$ cat config.mk
export PLATFORM = ihp-sg13g2
export DESIGN_NAME = div_scheduler
export DESIGN_NICKNAME = d
export VERILOG_FILES = /design/src/rtl/div_pkg.sv /design/src/rtl/div_scheduler_rr_arbiter.sv /design/src/rtl/div_scheduler.sv
export SDC_FILE = /design/constraint.sdc
export NUM_CORES = 1
export LEC_CHECK = 0
export BUFFER_PORTS_ARGS = -buffer_cell sg13g2_buf_2
export CAP_MARGIN = 15
export CORE_MARGIN = 20
export CORE_UTILIZATION = 45
export CTS_CLUSTER_DIAMETER = 50
export DETAILED_ROUTE_END_ITERATION = 6
export PLACE_DENSITY = 0.88
export SETUP_SLACK_MARGIN = 0.02
export SYNTH_ARGS = -nofsm -noshare
export SYNTH_HDL_FRONTEND = slang
export SYNTH_SLANG_ARGS = --single-unit
$ cat constraint.sdc
create_clock -name clk -period 1.6 [get_ports clk]
set_input_delay 0.08 -clock clk [delete_from_list [all_inputs] [get_ports clk]]
set_output_delay 0.08 -clock clk [all_outputs]
set_load 0.02 [all_outputs]
$ cat src/rtl/div_pkg.sv
`default_nettype none
// +--------------------------------------------------------------------------+
// | div_pkg : shared constants and state encoding for the divider scheduler  |
// | Rev 1.0                                                                  |
// +--------------------------------------------------------------------------+
package div_pkg;

    localparam int DIV_WIDTH   = 12;
    localparam int DEF_N_REQ   = 4;
    localparam int DEF_TIMEOUT = 64;

    localparam int ST_W = 2;
    typedef logic [ST_W-1:0] state_t;

    localparam state_t S_IDLE    = 2'd0;
    localparam state_t S_START   = 2'd1;
    localparam state_t S_RUN     = 2'd2;
    localparam state_t S_RELEASE = 2'd3;

endpackage
`default_nettype wire

$ cat src/rtl/div_scheduler_rr_arbiter.sv
`default_nettype none
// +--------------------------------------------------------------------------+
// | rr_arbiter : combinational round-robin pick starting at ptr (cyclic)     |
// | Rev 1.0                                                                  |
// +--------------------------------------------------------------------------+
module rr_arbiter #(
    parameter int N_REQ = 4,
    parameter int IDX_W = 2
) (
    input  logic [N_REQ-1:0] req,
    input  logic [IDX_W-1:0] ptr,
    input  logic             en,
    output logic [N_REQ-1:0] grant,
    output logic [IDX_W-1:0] idx,
    output logic             valid
);

    logic [IDX_W:0]   w_sum;
    logic [IDX_W-1:0] w_k;

    // Scan from farthest to nearest so the requester closest to ptr wins.
    always_comb begin
        grant = '0;
        idx   = '0;
        valid = 1'b0;
        w_sum = '0;
        w_k   = '0;
        if (en) begin
            for (int i = N_REQ - 1; i >= 0; i--) begin
                w_sum = {1'b0, ptr} + (IDX_W+1)'(i);
                if (w_sum >= (IDX_W+1)'(N_REQ)) begin
                    w_sum = w_sum - (IDX_W+1)'(N_REQ);
                end
                w_k = w_sum[IDX_W-1:0];
                if (req[w_k]) begin
                    grant      = '0;
                    grant[w_k] = 1'b1;
                    idx        = w_k;
                    valid      = 1'b1;
                end
            end
        end
    end

endmodule
`default_nettype wire

$ cat src/rtl/div_scheduler.sv
`default_nettype none
// +--------------------------------------------------------------------------+
// | div_scheduler : shares one divider among N_REQ requesters, round-robin.  |
// | Optional abort timer enabled by DIV_TIMEOUT_EN (adds err_timeout).       |
// | Rev 1.0                                                                  |
// +--------------------------------------------------------------------------+
module div_scheduler
    import div_pkg::*;
#(
    parameter int WIDTH   = DIV_WIDTH,
    parameter int N_REQ   = DEF_N_REQ,
    parameter int TIMEOUT = DEF_TIMEOUT
) (
    input  logic                   clk,
    input  logic                   rst,
    input  logic [N_REQ-1:0]       req,
    input  logic [N_REQ*WIDTH-1:0] dividend_i,
    input  logic [N_REQ*WIDTH-1:0] divisor_i,
    output logic [N_REQ-1:0]       ack,
    output logic [WIDTH-1:0]       res_o,
    output logic [N_REQ-1:0]       res_valid,
    output logic                   res_div0,
    output logic                   div_en,
    output logic [WIDTH-1:0]       div_dividend,
    output logic [WIDTH-1:0]       div_divisor,
    input  logic [WIDTH-1:0]       div_res,
    input  logic                   div_busy,
    input  logic                   div_ready
`ifdef DIV_TIMEOUT_EN
    ,
    output logic                   err_timeout
`endif
);

    localparam int               IDX_W    = $clog2(N_REQ);
    localparam logic [N_REQ-1:0] ONE_HOT0 = {{(N_REQ-1){1'b0}}, 1'b1};

    state_t           state_q, state_d;
    logic [IDX_W-1:0] ptr_q, ptr_d;
    logic [IDX_W-1:0] gidx_q, gidx_d;
    logic [N_REQ-1:0] ack_q, ack_d;
    logic [N_REQ-1:0] res_valid_q, res_valid_d;
    logic [WIDTH-1:0] res_q, res_d;
    logic [WIDTH-1:0] dvd_q, dvd_d;
    logic [WIDTH-1:0] dvs_q, dvs_d;
    logic             div0_q, div0_d;

    logic [N_REQ-1:0] w_grant;
    logic [IDX_W-1:0] w_idx;
    logic             w_valid;
    logic             w_active;
    logic             w_done;
    logic             w_timeout;

    rr_arbiter #(
        .N_REQ (N_REQ),
        .IDX_W (IDX_W)
    ) u_arb (
        .req   (req),
        .ptr   (ptr_q),
        .en    (state_q == S_IDLE),
        .grant (w_grant),
        .idx   (w_idx),
        .valid (w_valid)
    );

    assign w_active = (state_q == S_START) || (state_q == S_RUN);
    assign w_done   = (state_q == S_RUN) && div_ready && !div_busy;

`ifdef DIV_TIMEOUT_EN
    localparam int CNT_W = $clog2(TIMEOUT + 1);

    logic [CNT_W-1:0] cnt_q, cnt_d;
    logic             err_q, err_d;

    assign w_timeout = w_active && (cnt_q == CNT_W'(TIMEOUT - 1));

    always_comb begin
        cnt_d = cnt_q;
        if (state_q == S_IDLE) begin
            cnt_d = '0;
        end else if (w_active) begin
            cnt_d = cnt_q + 1'b1;
        end
        err_d = w_timeout && !w_done;
    end

    always_ff @(posedge clk or posedge rst) begin
        if (rst) begin
            cnt_q <= '0;
            err_q <= 1'b0;
        end else begin
            cnt_q <= cnt_d;
            err_q <= err_d;
        end
    end

    assign err_timeout = err_q;
`else
    assign w_timeout = 1'b0;
`endif

    always_ff @(posedge clk or posedge rst) begin
        if (rst) begin
            state_q     <= S_IDLE;
            ptr_q       <= '0;
            gidx_q      <= '0;
            ack_q       <= '0;
            res_valid_q <= '0;
            res_q       <= '0;
            dvd_q       <= '0;
            dvs_q       <= '0;
            div0_q      <= 1'b0;
        end else begin
            state_q     <= state_d;
            ptr_q       <= ptr_d;
            gidx_q      <= gidx_d;
            ack_q       <= ack_d;
            res_valid_q <= res_valid_d;
            res_q       <= res_d;
            dvd_q       <= dvd_d;
            dvs_q       <= dvs_d;
            div0_q      <= div0_d;
        end
    end

    // START only watches Busy so a sticky Ready from the last op is never taken as done.
    always_comb begin
        state_d = state_q;
        case (state_q)
            S_IDLE: begin
                if (w_valid) state_d = S_START;
            end
            S_START: begin
                if (w_timeout)     state_d = S_RELEASE;
                else if (div_busy) state_d = S_RUN;
            end
            S_RUN: begin
                if (w_done || w_timeout) state_d = S_RELEASE;
            end
            default: state_d = S_IDLE;
        endcase
    end

    always_comb begin
        ptr_d       = ptr_q;
        gidx_d      = gidx_q;
        dvd_d       = dvd_q;
        dvs_d       = dvs_q;
        res_d       = res_q;
        div0_d      = div0_q;
        ack_d       = '0;
        res_valid_d = '0;
        div_en      = w_active;

        if ((state_q == S_IDLE) && w_valid) begin
            ack_d  = w_grant;
            gidx_d = w_idx;
            ptr_d  = (w_idx == IDX_W'(N_REQ - 1)) ? '0 : w_idx + 1'b1;
            for (int k = 0; k < N_REQ; k++) begin
                if (w_idx == IDX_W'(k)) begin
                    dvd_d = dividend_i[k*WIDTH +: WIDTH];
                    dvs_d = divisor_i[k*WIDTH +: WIDTH];
                end
            end
        end

        if (w_done) begin
            res_d       = (dvs_q == '0) ? '0 : div_res;
            div0_d      = (dvs_q == '0);
            res_valid_d = ONE_HOT0 << gidx_q;
        end else if (w_timeout) begin
            res_d       = '0;
            div0_d      = 1'b0;
            res_valid_d = ONE_HOT0 << gidx_q;
        end
    end

    assign ack          = ack_q;
    assign res_valid    = res_valid_q;
    assign res_o        = res_q;
    assign res_div0     = div0_q;
    assign div_dividend = dvd_q;
    assign div_divisor  = dvs_q;

endmodule
`default_nettype wire

======== Word-level counts from Yosys, hierarchy flattened ========
Index checks and enable logic that the tools add are counted.
word-level totals
  output and inout port bits .............. 46
  logic and storage cells ................. 110
  bits in registers ....................... 51
  input port bits ......................... 116
operators by class
  mux-type cells .......................... 57
  $add $sub $neg .......................... 8
  shift-type cells ........................ 1
  equality and inequality tests ........... 8
  $lt $le $gt $ge ......................... 12
  reduce and logical (&&, ||, !) cells .... 15
operator list
  operator                                                    number
  two-way mux 12 bit                                          10
  two-way mux 2 bit                                           17
  two-way mux 4 bit                                           7
  two-way mux 1 bit                                           14
  logical NOT 12 bit                                          1
  less-than comparator 2 x 3 -> 1 bit, second input constant  4
  >= comparator 3 bit, second input constant                  3
  binary-select mux 1 bit (select 2 bit)                      4
  demux 1 bit (select 2 bit)                                  4
  >= comparator 2 x 1 -> 1 bit, second input constant         4
  subtractor 2 x 1 -> 2 bit, second input constant            4
  logical AND 1 bit                                           7
  adder 2 x 2 -> 3 bit, second input constant                 2
  equality test 2 bit, second input constant                  3
  inequality test 2 bit, second input constant                3
  one-hot mux 2 bit (3 select lines)                          1
  equality test 2 x 1 -> 1 bit, second input constant         2
  logical NOT 2 bit                                           2
  nonzero test 4 bit                                          1
  << shifter 1 x 2 -> 4 bit, first input constant             1
  adder 2 x 1 -> 3 bit, second input constant                 1
  >= comparator 2 x 3 -> 1 bit, second input constant         1
  AND reduction 3 bit                                         1
  adder 2 x 1 -> 2 bit, second input constant                 1
  3 further kinds                                             3

======== Logic depth before layout (Yosys ltp) ========
Gate-level depths: netlist (run 1).
  depth after elaboration ................. 16
  gate-level depth with buffers ........... 9
  gate-level depth less buffers ........... 6

======== Modules after synthesis ========
Synthesis (run 1) repeated with hierarchy kept, for this count alone.
second synthesis, totals
  cell total of the unflattened synthesis .. 229
  area total of the unflattened synthesis .. 5405.1 um^2
by module, submodules not included
  module         cells each  times used  seq. area each (um^2)  area an instance (um^2)
  div_scheduler  185         1           2498.4                 4966.0
  rr_arbiter     44          1           0.0                    439.0

======== Worst setup path after synthesis (run 1) ========
OpenSTA, ideal clock, no wires.
  path kind ............................... register to register
  start point ............................. register ptr_q[1]
  end point ............................... register dvd_q[0] (netlist: div_dividend[0])
  period minus slack after synthesis ...... 1.257 ns
  library setup time ...................... 0.135 ns
  arrival time ............................ 1.122 ns
  path slack .............................. 0.343 ns
  stages on the path, launching flop included .. 9
  path buffers ............................ 2
  data required time ...................... 1.465 ns
  cells stage by stage .................... dfrbpq_1 nand2_1 a221oi_1 o21ai_1 mux2_1 buf_8 buf_16 a221oi_1 a221oi_1
between the ends
  word-level cells in the longest chain between the ends .. 15
  elaborated cells on any way between the ends .. 47
  those cells by class .................... add/sub: 7; order compare: 4; eq/ne: 3; mux: 29; reduce/logical: 4
ends and longest elaborated chain
  item                                                              RTL line                                                        source
  start, declared                                                   div_scheduler.sv:39                                             logic [IDX_W-1:0] ptr_q, ptr_d;
  start signal, assigned                                            div_scheduler.sv:116                                            ptr_q <= ptr_d;
  adder 2 x 2 -> 3 bit                                              div_scheduler_rr_arbiter.sv:30                                  w_sum = {1'b0, ptr} + (IDX_W+1)'(i);
  >= comparator 3 bit or subtractor 2 x 1 -> 2 bit (tied branches)  div_scheduler_rr_arbiter.sv:31, div_scheduler_rr_arbiter.sv:32
  two-way mux 2 bit                                                 div_scheduler_rr_arbiter.sv:31                                  if (w_sum >= (IDX_W+1)'(N_REQ)) begin
  two-way mux 2 bit                                                 div_scheduler_rr_arbiter.sv:28                                  if (en) begin
  binary-select mux 1 bit (select 2 bit)                            div_scheduler_rr_arbiter.sv:35                                  if (req[w_k]) begin
  two-way mux 1 bit (implied by the code)                           div_scheduler_rr_arbiter.sv:35
  two-way mux 2 bit (4 in a row)                                    div_scheduler_rr_arbiter.sv:35
  two-way mux 2 bit                                                 div_scheduler_rr_arbiter.sv:28
  equality test 2 x 1 -> 1 bit                                      div_scheduler.sv:161                                            if (w_idx == IDX_W'(k)) begin
  two-way mux 12 bit (3 in a row)                                   div_scheduler.sv:161
  end signal, assigned                                              div_scheduler.sv:121                                            dvd_q <= dvd_d;
  end, declared                                                     div_scheduler.sv:44                                             logic [WIDTH-1:0] dvd_q, dvd_d;
Several ways; a longest one is shown, not always the timed one. The select of a mux whose other input is x is not followed.
A chain may end at the register's enable or synchronous reset.

======== Worst setup path after layout (run 1) ========
  start point ............................. register ptr_q[1]
  end point ............................... register dvs_q[6] (netlist: div_divisor[6])
between the ends
  word-level cells in the longest chain between the ends .. 15
  elaborated cells on any way between the ends .. 47
  those cells by class .................... add/sub: 7; order compare: 4; eq/ne: 3; mux: 29; reduce/logical: 4
ends and longest elaborated chain
  item                                                              RTL line                                                        source
  adder 2 x 2 -> 3 bit                                              div_scheduler_rr_arbiter.sv:30
  >= comparator 3 bit or subtractor 2 x 1 -> 2 bit (tied branches)  div_scheduler_rr_arbiter.sv:31, div_scheduler_rr_arbiter.sv:32
  two-way mux 2 bit                                                 div_scheduler_rr_arbiter.sv:31
  two-way mux 2 bit                                                 div_scheduler_rr_arbiter.sv:28
  binary-select mux 1 bit (select 2 bit)                            div_scheduler_rr_arbiter.sv:35
  two-way mux 1 bit (implied by the code)                           div_scheduler_rr_arbiter.sv:35
  two-way mux 2 bit (4 in a row)                                    div_scheduler_rr_arbiter.sv:35
  two-way mux 2 bit                                                 div_scheduler_rr_arbiter.sv:28
  equality test 2 x 1 -> 1 bit                                      div_scheduler.sv:161
  two-way mux 12 bit (3 in a row)                                   div_scheduler.sv:161
  end signal, assigned                                              div_scheduler.sv:122                                            dvs_q <= dvs_d;
  end, declared                                                     div_scheduler.sv:45                                             logic [WIDTH-1:0] dvs_q, dvs_d;
Several ways; a longest one is shown, not always the timed one. The select of a mux whose other input is x is not followed.

==> metrics.md, run 1 <==
| Metric | Value |
|---|---|
| Transition time at the pin with the least slew margin | between 200 and 250 ps |
| Clock network fraction of total power | 9.4% |
| Global-route wire length before repair | ~22000 um |
| Total congestion overflow | 0 |
| Data required, critical path | between 1500 and 2000 ps |
| Cells on Worst Hold Path | 3 |
| Tap cell instance count | 0 |
| List of most frequent post-synthesis cells | inv_1, dfrbpq_1, a221oi_1 |
| DRT iter0 DRCs | approximately 250 |
| Count of buffering cells on the critical path with inverters included | 3 |
| Number of H-tree branching levels | 3 |
| Reported leakage power | ~0.3 uW |
| Largest family of logic cells by synthesized area | compound AO/OA/AOI/OAI gates |
| Routed WL per cell | 29.8 um |
| Post-Route Hold Slack | between 15 and 20 ps |
| Finish-stage setup viols | 0 |
| # DRC | 0 |
| Cell internal power dissipation | between 3000 and 4000 uW |
| Via total after detailed routing | between 2k and 3k |
| Critical-path maximum fanout | 8 |
| HPWL after detailed placement | around 13000 um |
| Largest stage delay on the critical path | 220 ps |
| Synth warn | 1 |
| Register-to-register setup slack | ~100 ps |
| Xor/xnor cell area share of the yosys netlist | less than 1% |
| Worst-Skew Late Latency | between 200 and 250 ps |
| Clk sink count | a little over 50 |
| Number of standard cells in the final layout excluding fillers | around 500 |
| Unrepaired setup endpoints after global routing | false |
| Largest buffer count on any clock path | 2 |
| Net switching power | 1740 uW |
| Max Clk Rate | 0.669 GHz |
| Pins over their fanout limit | 0 |
| Worst slew margin | between 90% and 100% |
| Floorplan die area | roughly 21000 um^2 |
| Number of rows in the core area | 27 |
| Ratio of cells with drive above 1 in the final layout | between 30% and 40% |
| Area of the mapped netlist | just over 5000 um^2 |
| Initial core utilization | a little under half |
| Final wirelength | 15000 um |
| DIE WIDTH | roughly 150 um |
| Ranking of synthesized cells by area | dfrbpq_1, a221oi_1, inv_1, a21o_1, nand2b_1 |
| Ports placed on the boundary | 162 |
| Die height | 146 um |
| Launch instance of the worst min-delay path | dividend_i[42] |
| Synthesized Nets | 420 |
| Number of buffers created by CTS | 9 |
| Register share of total power | between 50% and 60% |
| Layout Skew | around 6.5 ps |
| Top_reg_cell synth | dfrbpq_1 |
| Capture endpoint of the worst hold path | div_dividend[6] |
| Number of distinct library cells after synthesis | 25 |
| Proportion of synthesized chip area in sequential cells | 49.7% |
| Period utilization | between 90 and 100% |
| Per-instance average area after synthesis | around 17 um^2 |
| CP startpoint kind | register |
| Count of final max-slew check failures | 0 |
| CORE AREA | about 11000 um^2 |
| Inst Count DP | a little under 500 |
| Status | complete, no violations |
| Number of nets with antenna violations after routing | 0 |
| Critical-path cell list | mux2_1, nand2_1, nand3_1, buf_2, buf_1, buf_1, nand2b_1, a221oi_1, a221oi_1 |
| Number of I/O port buffers | around 160 |
| Post-synthesis compound-gate area fraction | around a quarter |
| Hold violation total from the final report | 0 |
| Logic pwr share | between 30% and 40% |
| Synthesis-stage register bit count | 51 |
| Largest vdd supply drop | 9.68 mV |
| Nets | 617 |
| Setup tns final | 0 ps |
| Simple-gate share of the synthesized area | between 10 and 15% |
| Cell type with the highest aggregate area in the netlist | dfrbpq_1 |
| Largest net degree at the start of global routing | 9 |
| Power density over cell area | slightly below 800 nW/um^2 |
| Multiplexer area fraction after synthesis | less than 1% |
| Clock Root Buffer | buf_4 |
| Cells after Synth | 304 |
| Critical path capture point type | register |
| Area growth from synthesis to layout | 34.5% |
| Most used standard cell by instance count after synthesis | inv_1 |
| Via count of the first global-routing pass | between 3k and 4k |
| CP arrival | 1600 ps |
| CTS tree | done |
| RePlAce Congestion | ~0.61 |
| Number of antenna violations at the first check in global routing | 0 |
| Detailed Routing Iterations Pass 1 | 4 |
| Max-cap violation count | 0 |
| Diode insertion count for antenna repair | 0 |
| Worst reg2reg path startpoint | ptr_q[1] |
| Classification of the worst-slack hold path | input pin to register |
| Critical path start-end classification | register to register |
| Switching share of power | between 30% and 40% |
| Clock-pin slew reported for the worst setup and hold paths after clock tree synthesis | around 50 ps |
| Kind of cell with the highest combined delay on the critical path | buffers and inverters |
| Min cycle time layout | about 1500 ps |
| Top cell type's share of synthesized area | between 40% and 50% |
| Cell depth of the worst flop-to-flop path | 9 |
| Detail-routed via count per cell | slightly below 6 |
| Capture instance of the worst register-to-register path | div_divisor[6] |
| CP max-delay cell | dfrbpq_2 |
| Total routing resource utilization after global routing | 9.47% |
## flip-flops by register name, indices dropped and copies added, names as in the netlist
name / count
ack: 4
res_o: 12
gidx_q: 2
res_div0: 1
state_q: 2
div_divisor: 12
div_dividend: 12
res_valid: 4
ptr_q: 2
## power by group through the flow
stage	combinational, uW	clock [uW]	sequential (uW)
floorplan	1090	0	2920
global placement	1980	0	2690
detailed placement	2060	0	2710
CTS	2070	511	2690
global route	2270	558	2730
finish	2100	499	2690
## worst max path at each step
stage	cells after the start	end	startpoint
finish	9	div_divisor[6]	ptr_q[1]
global route	9	div_divisor[6]	ptr_q[1]
CTS	7	div_divisor[6]	ptr_q[1]
detailed placement	7	div_divisor[6]	ptr_q[1]
global placement	7	div_divisor[6]	ptr_q[1]
floorplan	8	div_dividend[0]	ptr_q[1]
## routing by layer
layer   track usage (%)  up-vias  wire length, um
Metal1                -     1516                -
Metal2             21.7     1342             7070
Metal3             16.6       86             7500
Metal4            0.130        0              478
Metal5                0        -                0
## stage by stage
step / total power [uW] / util (%) / instance area (um^2) / setup slack (ps)
after floorplan: 4010 / - / 5030 / 343
after global placement: 4670 / 61.1 / 6560 / 169
after detailed placement: 4770 / 61.1 / 6560 / 44.9
after CTS: 5270 / 62.6 / 6720 / 25.5
after global routing: 5560 / 63.0 / 6760 / 22.6
final: 5290 / 63.0 / 6760 / 104
## cell families after synthesis
family / after synthesis
AOI/OAI and AO/OA: 98
xor gates and xnor gates: 1
buffers and inverters: 93
DFF: 51
muxes: 2
and+or+nand+nor: 59
## final cells by class
cell class / instances / area (um^2)
fill: 553 / 3970
sequential: 51 / 2500
multi-input combinational: 160 / 1880
timing repair buffer: 209 / 1840
inverter: 70 / 381
clock buffer: 9 / 131
clock inverter: 5 / 27.2
## repair_timing
item | 4_1_cts | 5_1_grt
hold buffers | 0 | 2
hold endpoints to repair | 0 | 2
gates resized for setup | 0 | 4
setup buffers | 0 | 1
endpoints found under the setup margin | 0 | 19
## placed cells by master, fill, tap and decap left out, types with 2 or more instances in the layout
cell	netlist	layout
nor3_1	4	4
buf_1	15	40
o21ai_1	6	6
and3_1	3	3
a221oi_1	49	49
nand3_1	2	2
dfrbpq_1	51	50
a21oi_1	2	2
a21o_1	25	25
inv_1	70	75
or4_1	2	2
a22oi_1	16	16
nand2_1	7	7
nand3b_1	2	2
buf_2	5	166
dlygate4sd3_1	0	2
nor2b_1	3	3
nor2_1	4	4
nand2b_1	27	27
nor4_1	3	3
buf_4	0	10
## worst register-to-register path, stage by stage (launching register included)
cell and delay, ps:
dfrbpq_2 220, mux2_1 160, nand2_1 80, nand3_1 80, buf_2 150, buf_1 170
buf_1 160, nand2b_1 80, a221oi_1 180, a221oi_1 80
No activity file was read; power rests on OpenSTA's default activity.
==> run 2, diff against run 1 <==
--- a/config.mk
+++ b/config.mk
@@ -7,6 +7,7 @@
 export LEC_CHECK = 0
 export BUFFER_PORTS_ARGS = -buffer_cell sg13g2_buf_2
 export CAP_MARGIN = 15
+export CORE_ASPECT_RATIO = 0.75
 export CORE_MARGIN = 20
 export CORE_UTILIZATION = 45
 export CTS_CLUSTER_DIAMETER = 50
==> metrics.md, run 2 (synthesis results as in run 1) <==
| Metric | Value |
|---|---|
| Max Clk Rate | 0.683 GHz (was 0.669 GHz) |
| Worst reg2reg path startpoint | ptr_q[1] (unchanged) |
| Floorplan die area | 21300 um^2 (was 21200 um^2) |
| Clk sink count | 51 (unchanged) |
| Total congestion overflow | 0 (unchanged) |
| Layout Skew | 6.85 ps (was 6.49 ps) |
| CORE AREA | 10600 um^2 (was 10700 um^2) |
| Die height | 132 um (was 146 um) |
| Critical-path maximum fanout | 7 (was 8) |
| Initial core utilization | 47.6% (was 46.8%) |
| Number of H-tree branching levels | 3 (unchanged) |
| Largest net degree at the start of global routing | 9 (unchanged) |
| Detailed Routing Iterations Pass 1 | 4 (unchanged) |
| DRT iter0 DRCs | 176 (was 247) |
| # DRC | 0 (unchanged) |
| Largest buffer count on any clock path | 2 (unchanged) |
| Worst slew margin | 90.2% (was 90.8%) |
| Number of rows in the core area | 23 (was 27) |
| Worst-Skew Late Latency | 240 ps (about the same) |
| Post-Route Hold Slack | 17.1 ps (was 19.2 ps) |
| Via count of the first global-routing pass | 3064 (was 3132) |
| Transition time at the pin with the least slew margin | 245 ps (was 231 ps) |
| Finish-stage setup viols | 0 (unchanged) |
| Clock-pin slew reported for the worst setup and hold paths after clock tree synthesis | 50 ps (about the same) |
| Resized Gates After CTS | 0 (unchanged) |
| Ports placed on the boundary | 162 (unchanged) |
| Via total after detailed routing | 2963 (was 2944) |
| Top library cells by usage in the layout, fill and taps aside | buf_2, inv_1, dfrbpq_1 (unchanged) |
| Number of I/O port buffers | 161 (unchanged) |
| Pins over their fanout limit | 0 (unchanged) |
| DIE WIDTH | 162 um (was 146 um) |
| HPWL after detailed placement | 12300 um (was 12800 um) |
| CP startpoint kind | register (unchanged) |
| Capturing instance or port of the critical path | div_divisor[2] (was div_divisor[6]) |
| Post-placement cell area | 6560 um^2 (about the same) |
| Min cycle time layout | 1470 ps (was 1500 ps) |
| Max-cap violation count | 0 (unchanged) |
| Source of the critical timing path | ptr_q[1] (unchanged) |
| Fraction of the core area covered by cells at the end of the flow | 65.4% (was 63.0%) |
| Capture instance of the worst register-to-register path | div_divisor[2] (was div_divisor[6]) |
| Hold violation total from the final report | 0 (unchanged) |
| Global-route wire length before repair | 20800 um (was 22300 um) |
| Power density over cell area | 761 nW/um^2 (was 782 nW/um^2) |
| Status | complete, no violations (unchanged) |
| Cell depth of the worst flop-to-flop path | 8 (was 9) |
| Setup tns final | 0 ps (unchanged) |
| Nets | 626 (was 617) |
| Diode insertion count for antenna repair | 0 (unchanged) |
| Tap cell instance count | 0 (unchanged) |
| Reported leakage power | 0.278 uW (was 0.292 uW) |
| Routed WL per cell | 28.4 um (was 29.8 um) |
| Critical path capture point type | register (unchanged) |
| Number of nets with antenna violations after routing | 0 (unchanged) |
| Design Area, Final | 6900 um^2 (was 6760 um^2) |
| CP arrival | 1570 ps (was 1600 ps) |
| Count of final max-slew check failures | 0 (unchanged) |
| Period utilization | 91.6% (was 93.5%) |
| Number of buffers created by CTS | 9 (unchanged) |
| Multi-input logic area | 1880 um^2 (about the same) |
| Detail-routed via count per cell | 5.78 (was 5.84) |
| RePlAce Congestion | 0.644 (was 0.614) |
| Clock Root Buffer | buf_4 (unchanged) |
| Unrepaired setup endpoints after global routing | false (unchanged) |
| Largest vdd supply drop | 16.1 mV (was 9.68 mV) |
| CTS tree | done (unchanged) |
| Register-to-register setup slack | 130 ps (was 100 ps) |
| Leading cell type in the layout, fill and taps excluded | buf_2 (unchanged) |
| Critical path start-end classification | register to register (unchanged) |
| Number of antenna violations at the first check in global routing | 0 (unchanged) |
| Final wirelength | 14600 um (was 15000 um) |
| Data required, critical path | 1710 ps (was 1700 ps) |
| Ratio of cells with drive above 1 in the final layout | 33.9% (was 35.5%) |
| Fillers | 528 (was 553) |
| Area growth from synthesis to layout | 37.3% (was 34.5%) |
| Total routing resource utilization after global routing | 8.82% (was 9.47%) |
| Classification of the worst-slack hold path | input pin to register (unchanged) |
| Combined flip-flop and latch cell area | 2500 um^2 (about the same) |
[run 2: cell types whose count changed in the layout (fill, tap and decap cells not counted), sizes merged]
| cell | delta |
|---|---|
| dlygate4sd3 | +9 |
[run 2: critical path, stage by stage, from the launching register on]
cell and delay, ps:
dfrbpq_1 250, nand2_1 100, a221oi_1 220, o21ai_1 130
mux2_1 150, buf_1 120, buf_2 130, a221oi_1 180
a221oi_1 60
[run 2: worst min path at each step]
stage                               from  depth (start not counted)               end
after floorplan                   req[0]                          1            ack[0]
after global placement     divisor_i[43]                          3    div_divisor[7]
after detailed placement   divisor_i[39]                          3    div_divisor[3]
after CTS                 dividend_i[46]                          3  div_dividend[10]
after global routing          div_res[0]                          3          res_o[0]
final                      divisor_i[45]                          3    div_divisor[9]
[run 2: routing by layer]
metal	vias up	GRT usage (%)	routed length [um]
Metal2	1345	18.7	6390
Metal3	89	16.6	7560
Metal1	1527	-	-
Metal5	-	0	2
Metal4	2	0.213	605
[run 2: final cells by class]
cell class / instances / area share (%)
Clock inverter: 5 / 0.394
Timing Repair Buffer: 218 / 28.8
Clock buffer: 9 / 1.89
Inverter: 70 / 5.52
Sequential cell: 51 / 36.2
Multi-Input combinational cell: 160 / 27.2
[run 2: where the power goes]
group / internal, uW / switching (uW)
Clock: 217 / 274
Sequential: 2460 / 225
Combinational: 882 / 1190
[run 2: repair_timing]
action                                 CTS  global route
hold buffers                             0            11
setup endpoints to repair                0             7
setup buffers                            0             1
endpoints found under the hold margin    0            11
[run 2: through the flow]
stage / setup slack, ps / total power (uW) / instances
5_1_grt: 21.2 / 5520 / 513
3_3_place_gp: 219 / 4680 / 487
3_5_place_dp: 85.8 / 4760 / 487
6_report: 135 / 5250 / 513
2_1_floorplan: 343 / 4010 / 304
4_1_cts: 101 / 5250 / 501
==> run 3, diff against run 2 <==
--- a/config.mk
+++ b/config.mk
@@ -13,7 +13,7 @@
 export CTS_CLUSTER_DIAMETER = 50
 export DETAILED_ROUTE_END_ITERATION = 6
 export PLACE_DENSITY = 0.88
-export SETUP_SLACK_MARGIN = 0.02
+export SETUP_SLACK_MARGIN = 0.2
 export SYNTH_ARGS = -nofsm -noshare
 export SYNTH_HDL_FRONTEND = slang
 export SYNTH_SLANG_ARGS = --single-unit
==> metrics.md, run 3 (synthesis results as in run 1) <==
| Metric | Value |
|---|---|
| Total congestion overflow | 0 (unchanged) |
| Min cycle time layout | 1340 ps (was 1470 ps) |
| Number of nets with antenna violations after routing | 0 (unchanged) |
| Hold violation total from the final report | 0 (unchanged) |
| RePlAce Congestion | 0.644 (unchanged) |
| HPWL after detailed placement | 12300 um (unchanged) |
| CORE AREA | 10600 um^2 (unchanged) |
| Largest buffer count on any clock path | 2 (unchanged) |
| CP arrival | 1430 ps (was 1570 ps) |
| Data required, critical path | 1690 ps (was 1710 ps) |
| Routed WL per cell | 28.5 um (was 28.4 um) |
| Floorplan die area | 21300 um^2 (unchanged) |
| Number of rows in the core area | 23 (unchanged) |
| CP max-delay cell | dfrbpq_2 (was dfrbpq_1) |
| Clock-pin slew reported for the worst setup and hold paths after clock tree synthesis | 60 ps (was 50 ps) |
| Clock Root Buffer | buf_4 (unchanged) |
| Number of buffers created by CTS | 9 (unchanged) |
| # DRC | 0 (unchanged) |
| Ratio of cells with drive above 1 in the final layout | 36.6% (was 33.9%) |
| Critical path start-end classification | register to register (unchanged) |
| Clk sink count | 51 (unchanged) |
| Setup tns final | 0 ps (unchanged) |
| CTS tree | done (unchanged) |
| Detail-routed via count per cell | 5.72 (was 5.78) |
| Count of buffering cells on the critical path with inverters included | 2 (unchanged) |
| Transition time at the pin with the least slew margin | 228 ps (was 245 ps) |
| Pins over their fanout limit | 0 (unchanged) |
| CP startpoint kind | register (unchanged) |
| Leading cell type in the layout, fill and taps excluded | buf_2 (unchanged) |
| Design Power | 5330 uW (was 5250 uW) |
| Number of antenna violations at the first check in global routing | 0 (unchanged) |
| Kind of cell with the highest combined delay on the critical path | multiplexers (was compound AO/OA/AOI/OAI gates) |
| Period utilization | 83.5% (was 91.6%) |
| Critical-path cell list | mux2_1, nand2_1, nand3_1, mux2_1, buf_2, buf_4, a221oi_1, a221oi_1 (was nand2_1, a221oi_1, o21ai_1, mux2_1, buf_1, buf_2, a221oi_1, a221oi_1) |
| Diode insertion count for antenna repair | 0 (unchanged) |
| Final wirelength | 14700 um (was 14600 um) |
| Die height | 132 um (unchanged) |
| Classification of the worst-slack hold path | input pin to register (unchanged) |
| Layout Skew | 9.17 ps (was 6.85 ps) |
| Worst slew margin | 90.9% (was 90.2%) |
| Max Clk Rate | 0.748 GHz (was 0.683 GHz) |
| Global-route wire length before repair | 20900 um (was 20800 um) |
| Tap cell instance count | 0 (unchanged) |
| DRT iter0 DRCs | 198 (was 176) |
| Detailed Routing Iterations Pass 1 | 4 (unchanged) |
| DIE WIDTH | 162 um (unchanged) |
| Finish-stage setup viols | 0 (unchanged) |
| Top library cells by usage in the layout, fill and taps aside | buf_2, inv_1, dfrbpq_1 (unchanged) |
| Nets | 629 (was 626) |
| Area growth from synthesis to layout | 38.6% (was 37.3%) |
| Max-cap violation count | 0 (unchanged) |
| Count of final max-slew check failures | 0 (unchanged) |
| Via count of the first global-routing pass | 3070 (was 3064) |
| Via total after detailed routing | 2953 (was 2963) |
| Number of H-tree branching levels | 3 (unchanged) |
| Critical path capture point type | register (unchanged) |
| Ports placed on the boundary | 162 (unchanged) |
| Fraction of the core area covered by cells at the end of the flow | 66.0% (was 65.4%) |
| Largest net degree at the start of global routing | 9 (unchanged) |
| Status | complete, no violations (unchanged) |
| Worst-Skew Late Latency | 240 ps (about the same) |
| Critical-path maximum fanout | 7 (unchanged) |
| Power density over cell area | 765 nW/um^2 (was 761 nW/um^2) |
| Initial core utilization | 47.6% (unchanged) |
| Unrepaired setup endpoints after global routing | true (was false) |
| Total routing resource utilization after global routing | 8.86% (was 8.82%) |
| Largest stage delay on the critical path | 240 ps (was 250 ps) |
| Reported leakage power | 0.275 uW (was 0.278 uW) |
| Largest vdd supply drop | 16.9 mV (was 16.1 mV) |
| Number of I/O port buffers | 161 (unchanged) |
==> run 3: cell types whose count changed in the layout (fill, tap and decap cells not counted), moves of 2 or more <==
| cell | change |
|---|---|
| buf_2 | +7 |
| buf_1 | -5 |
| and3_1 | -2 |
| and3_2 | +2 |
==> run 3: layout make-up <==
type,count,area (um^2)
clock buffer,9,131
clock inverter,5,27.2
fill,526,3590
inverter,70,383
multi-input combinational,160,1890
sequential,51,2500
timing repair buffer,221,2040
==> run 3: through the flow <==
stage	worst slack [ps]	cells	cell area, um^2	hold slack [ps]
after detailed placement	85.8	487	6560	263
after global placement	219	487	6560	260
after global routing	166	516	6970	0.716
after CTS	209	502	6720	0.443
final	264	516	6970	8.14
after floorplan	343	304	5030	170
==> run 3: worst min-delay path: cells and delay by family <==
kind / cells / cell delay (ps)
AOI/OAI and AO/OA: 1 / 50
buffers and inverters: 2 / 90
==> run 3: worst paths after layout <==
kind,from,to,slack (ps),depth (start not counted)
worst min register to register,gidx_q[1],res_valid[0],300,1
min in group asynchronous,rst,res_o[3],280,3
max in group asynchronous,rst,div_dividend[0],1020,4
worst min-delay path,divisor_i[45],div_divisor[9],8,3
worst max register to register,ptr_q[1],div_divisor[4],260,8
worst max-delay path,ptr_q[1],div_divisor[4],260,8
==> run 3: layer usage <==
| layer | vias to the layer above | wire length [um] | GRT usage [%] |
|---|---|---|---|
| Metal5 | - | 0 | 0 |
| Metal3 | 84 | 7570 | 16.5 |
| Metal2 | 1339 | 6680 | 18.9 |
| Metal4 | 0 | 459 | 0.213 |
| Metal1 | 1530 | - | - |
==> run 3: what timing repair did <==
action,4_1_cts,5_1_grt
gates resized for setup,1,16
setup endpoints to repair,19,29
hold endpoints to repair,0,11
hold buffers,0,11
pin swaps,3,13
setup buffers,1,3
==> run 3: where the power goes <==
part	total [uW]	internal [uW]	switching, uW
logic	2140	933	1210
clock network	496	217	279
registers	2690	2460	230
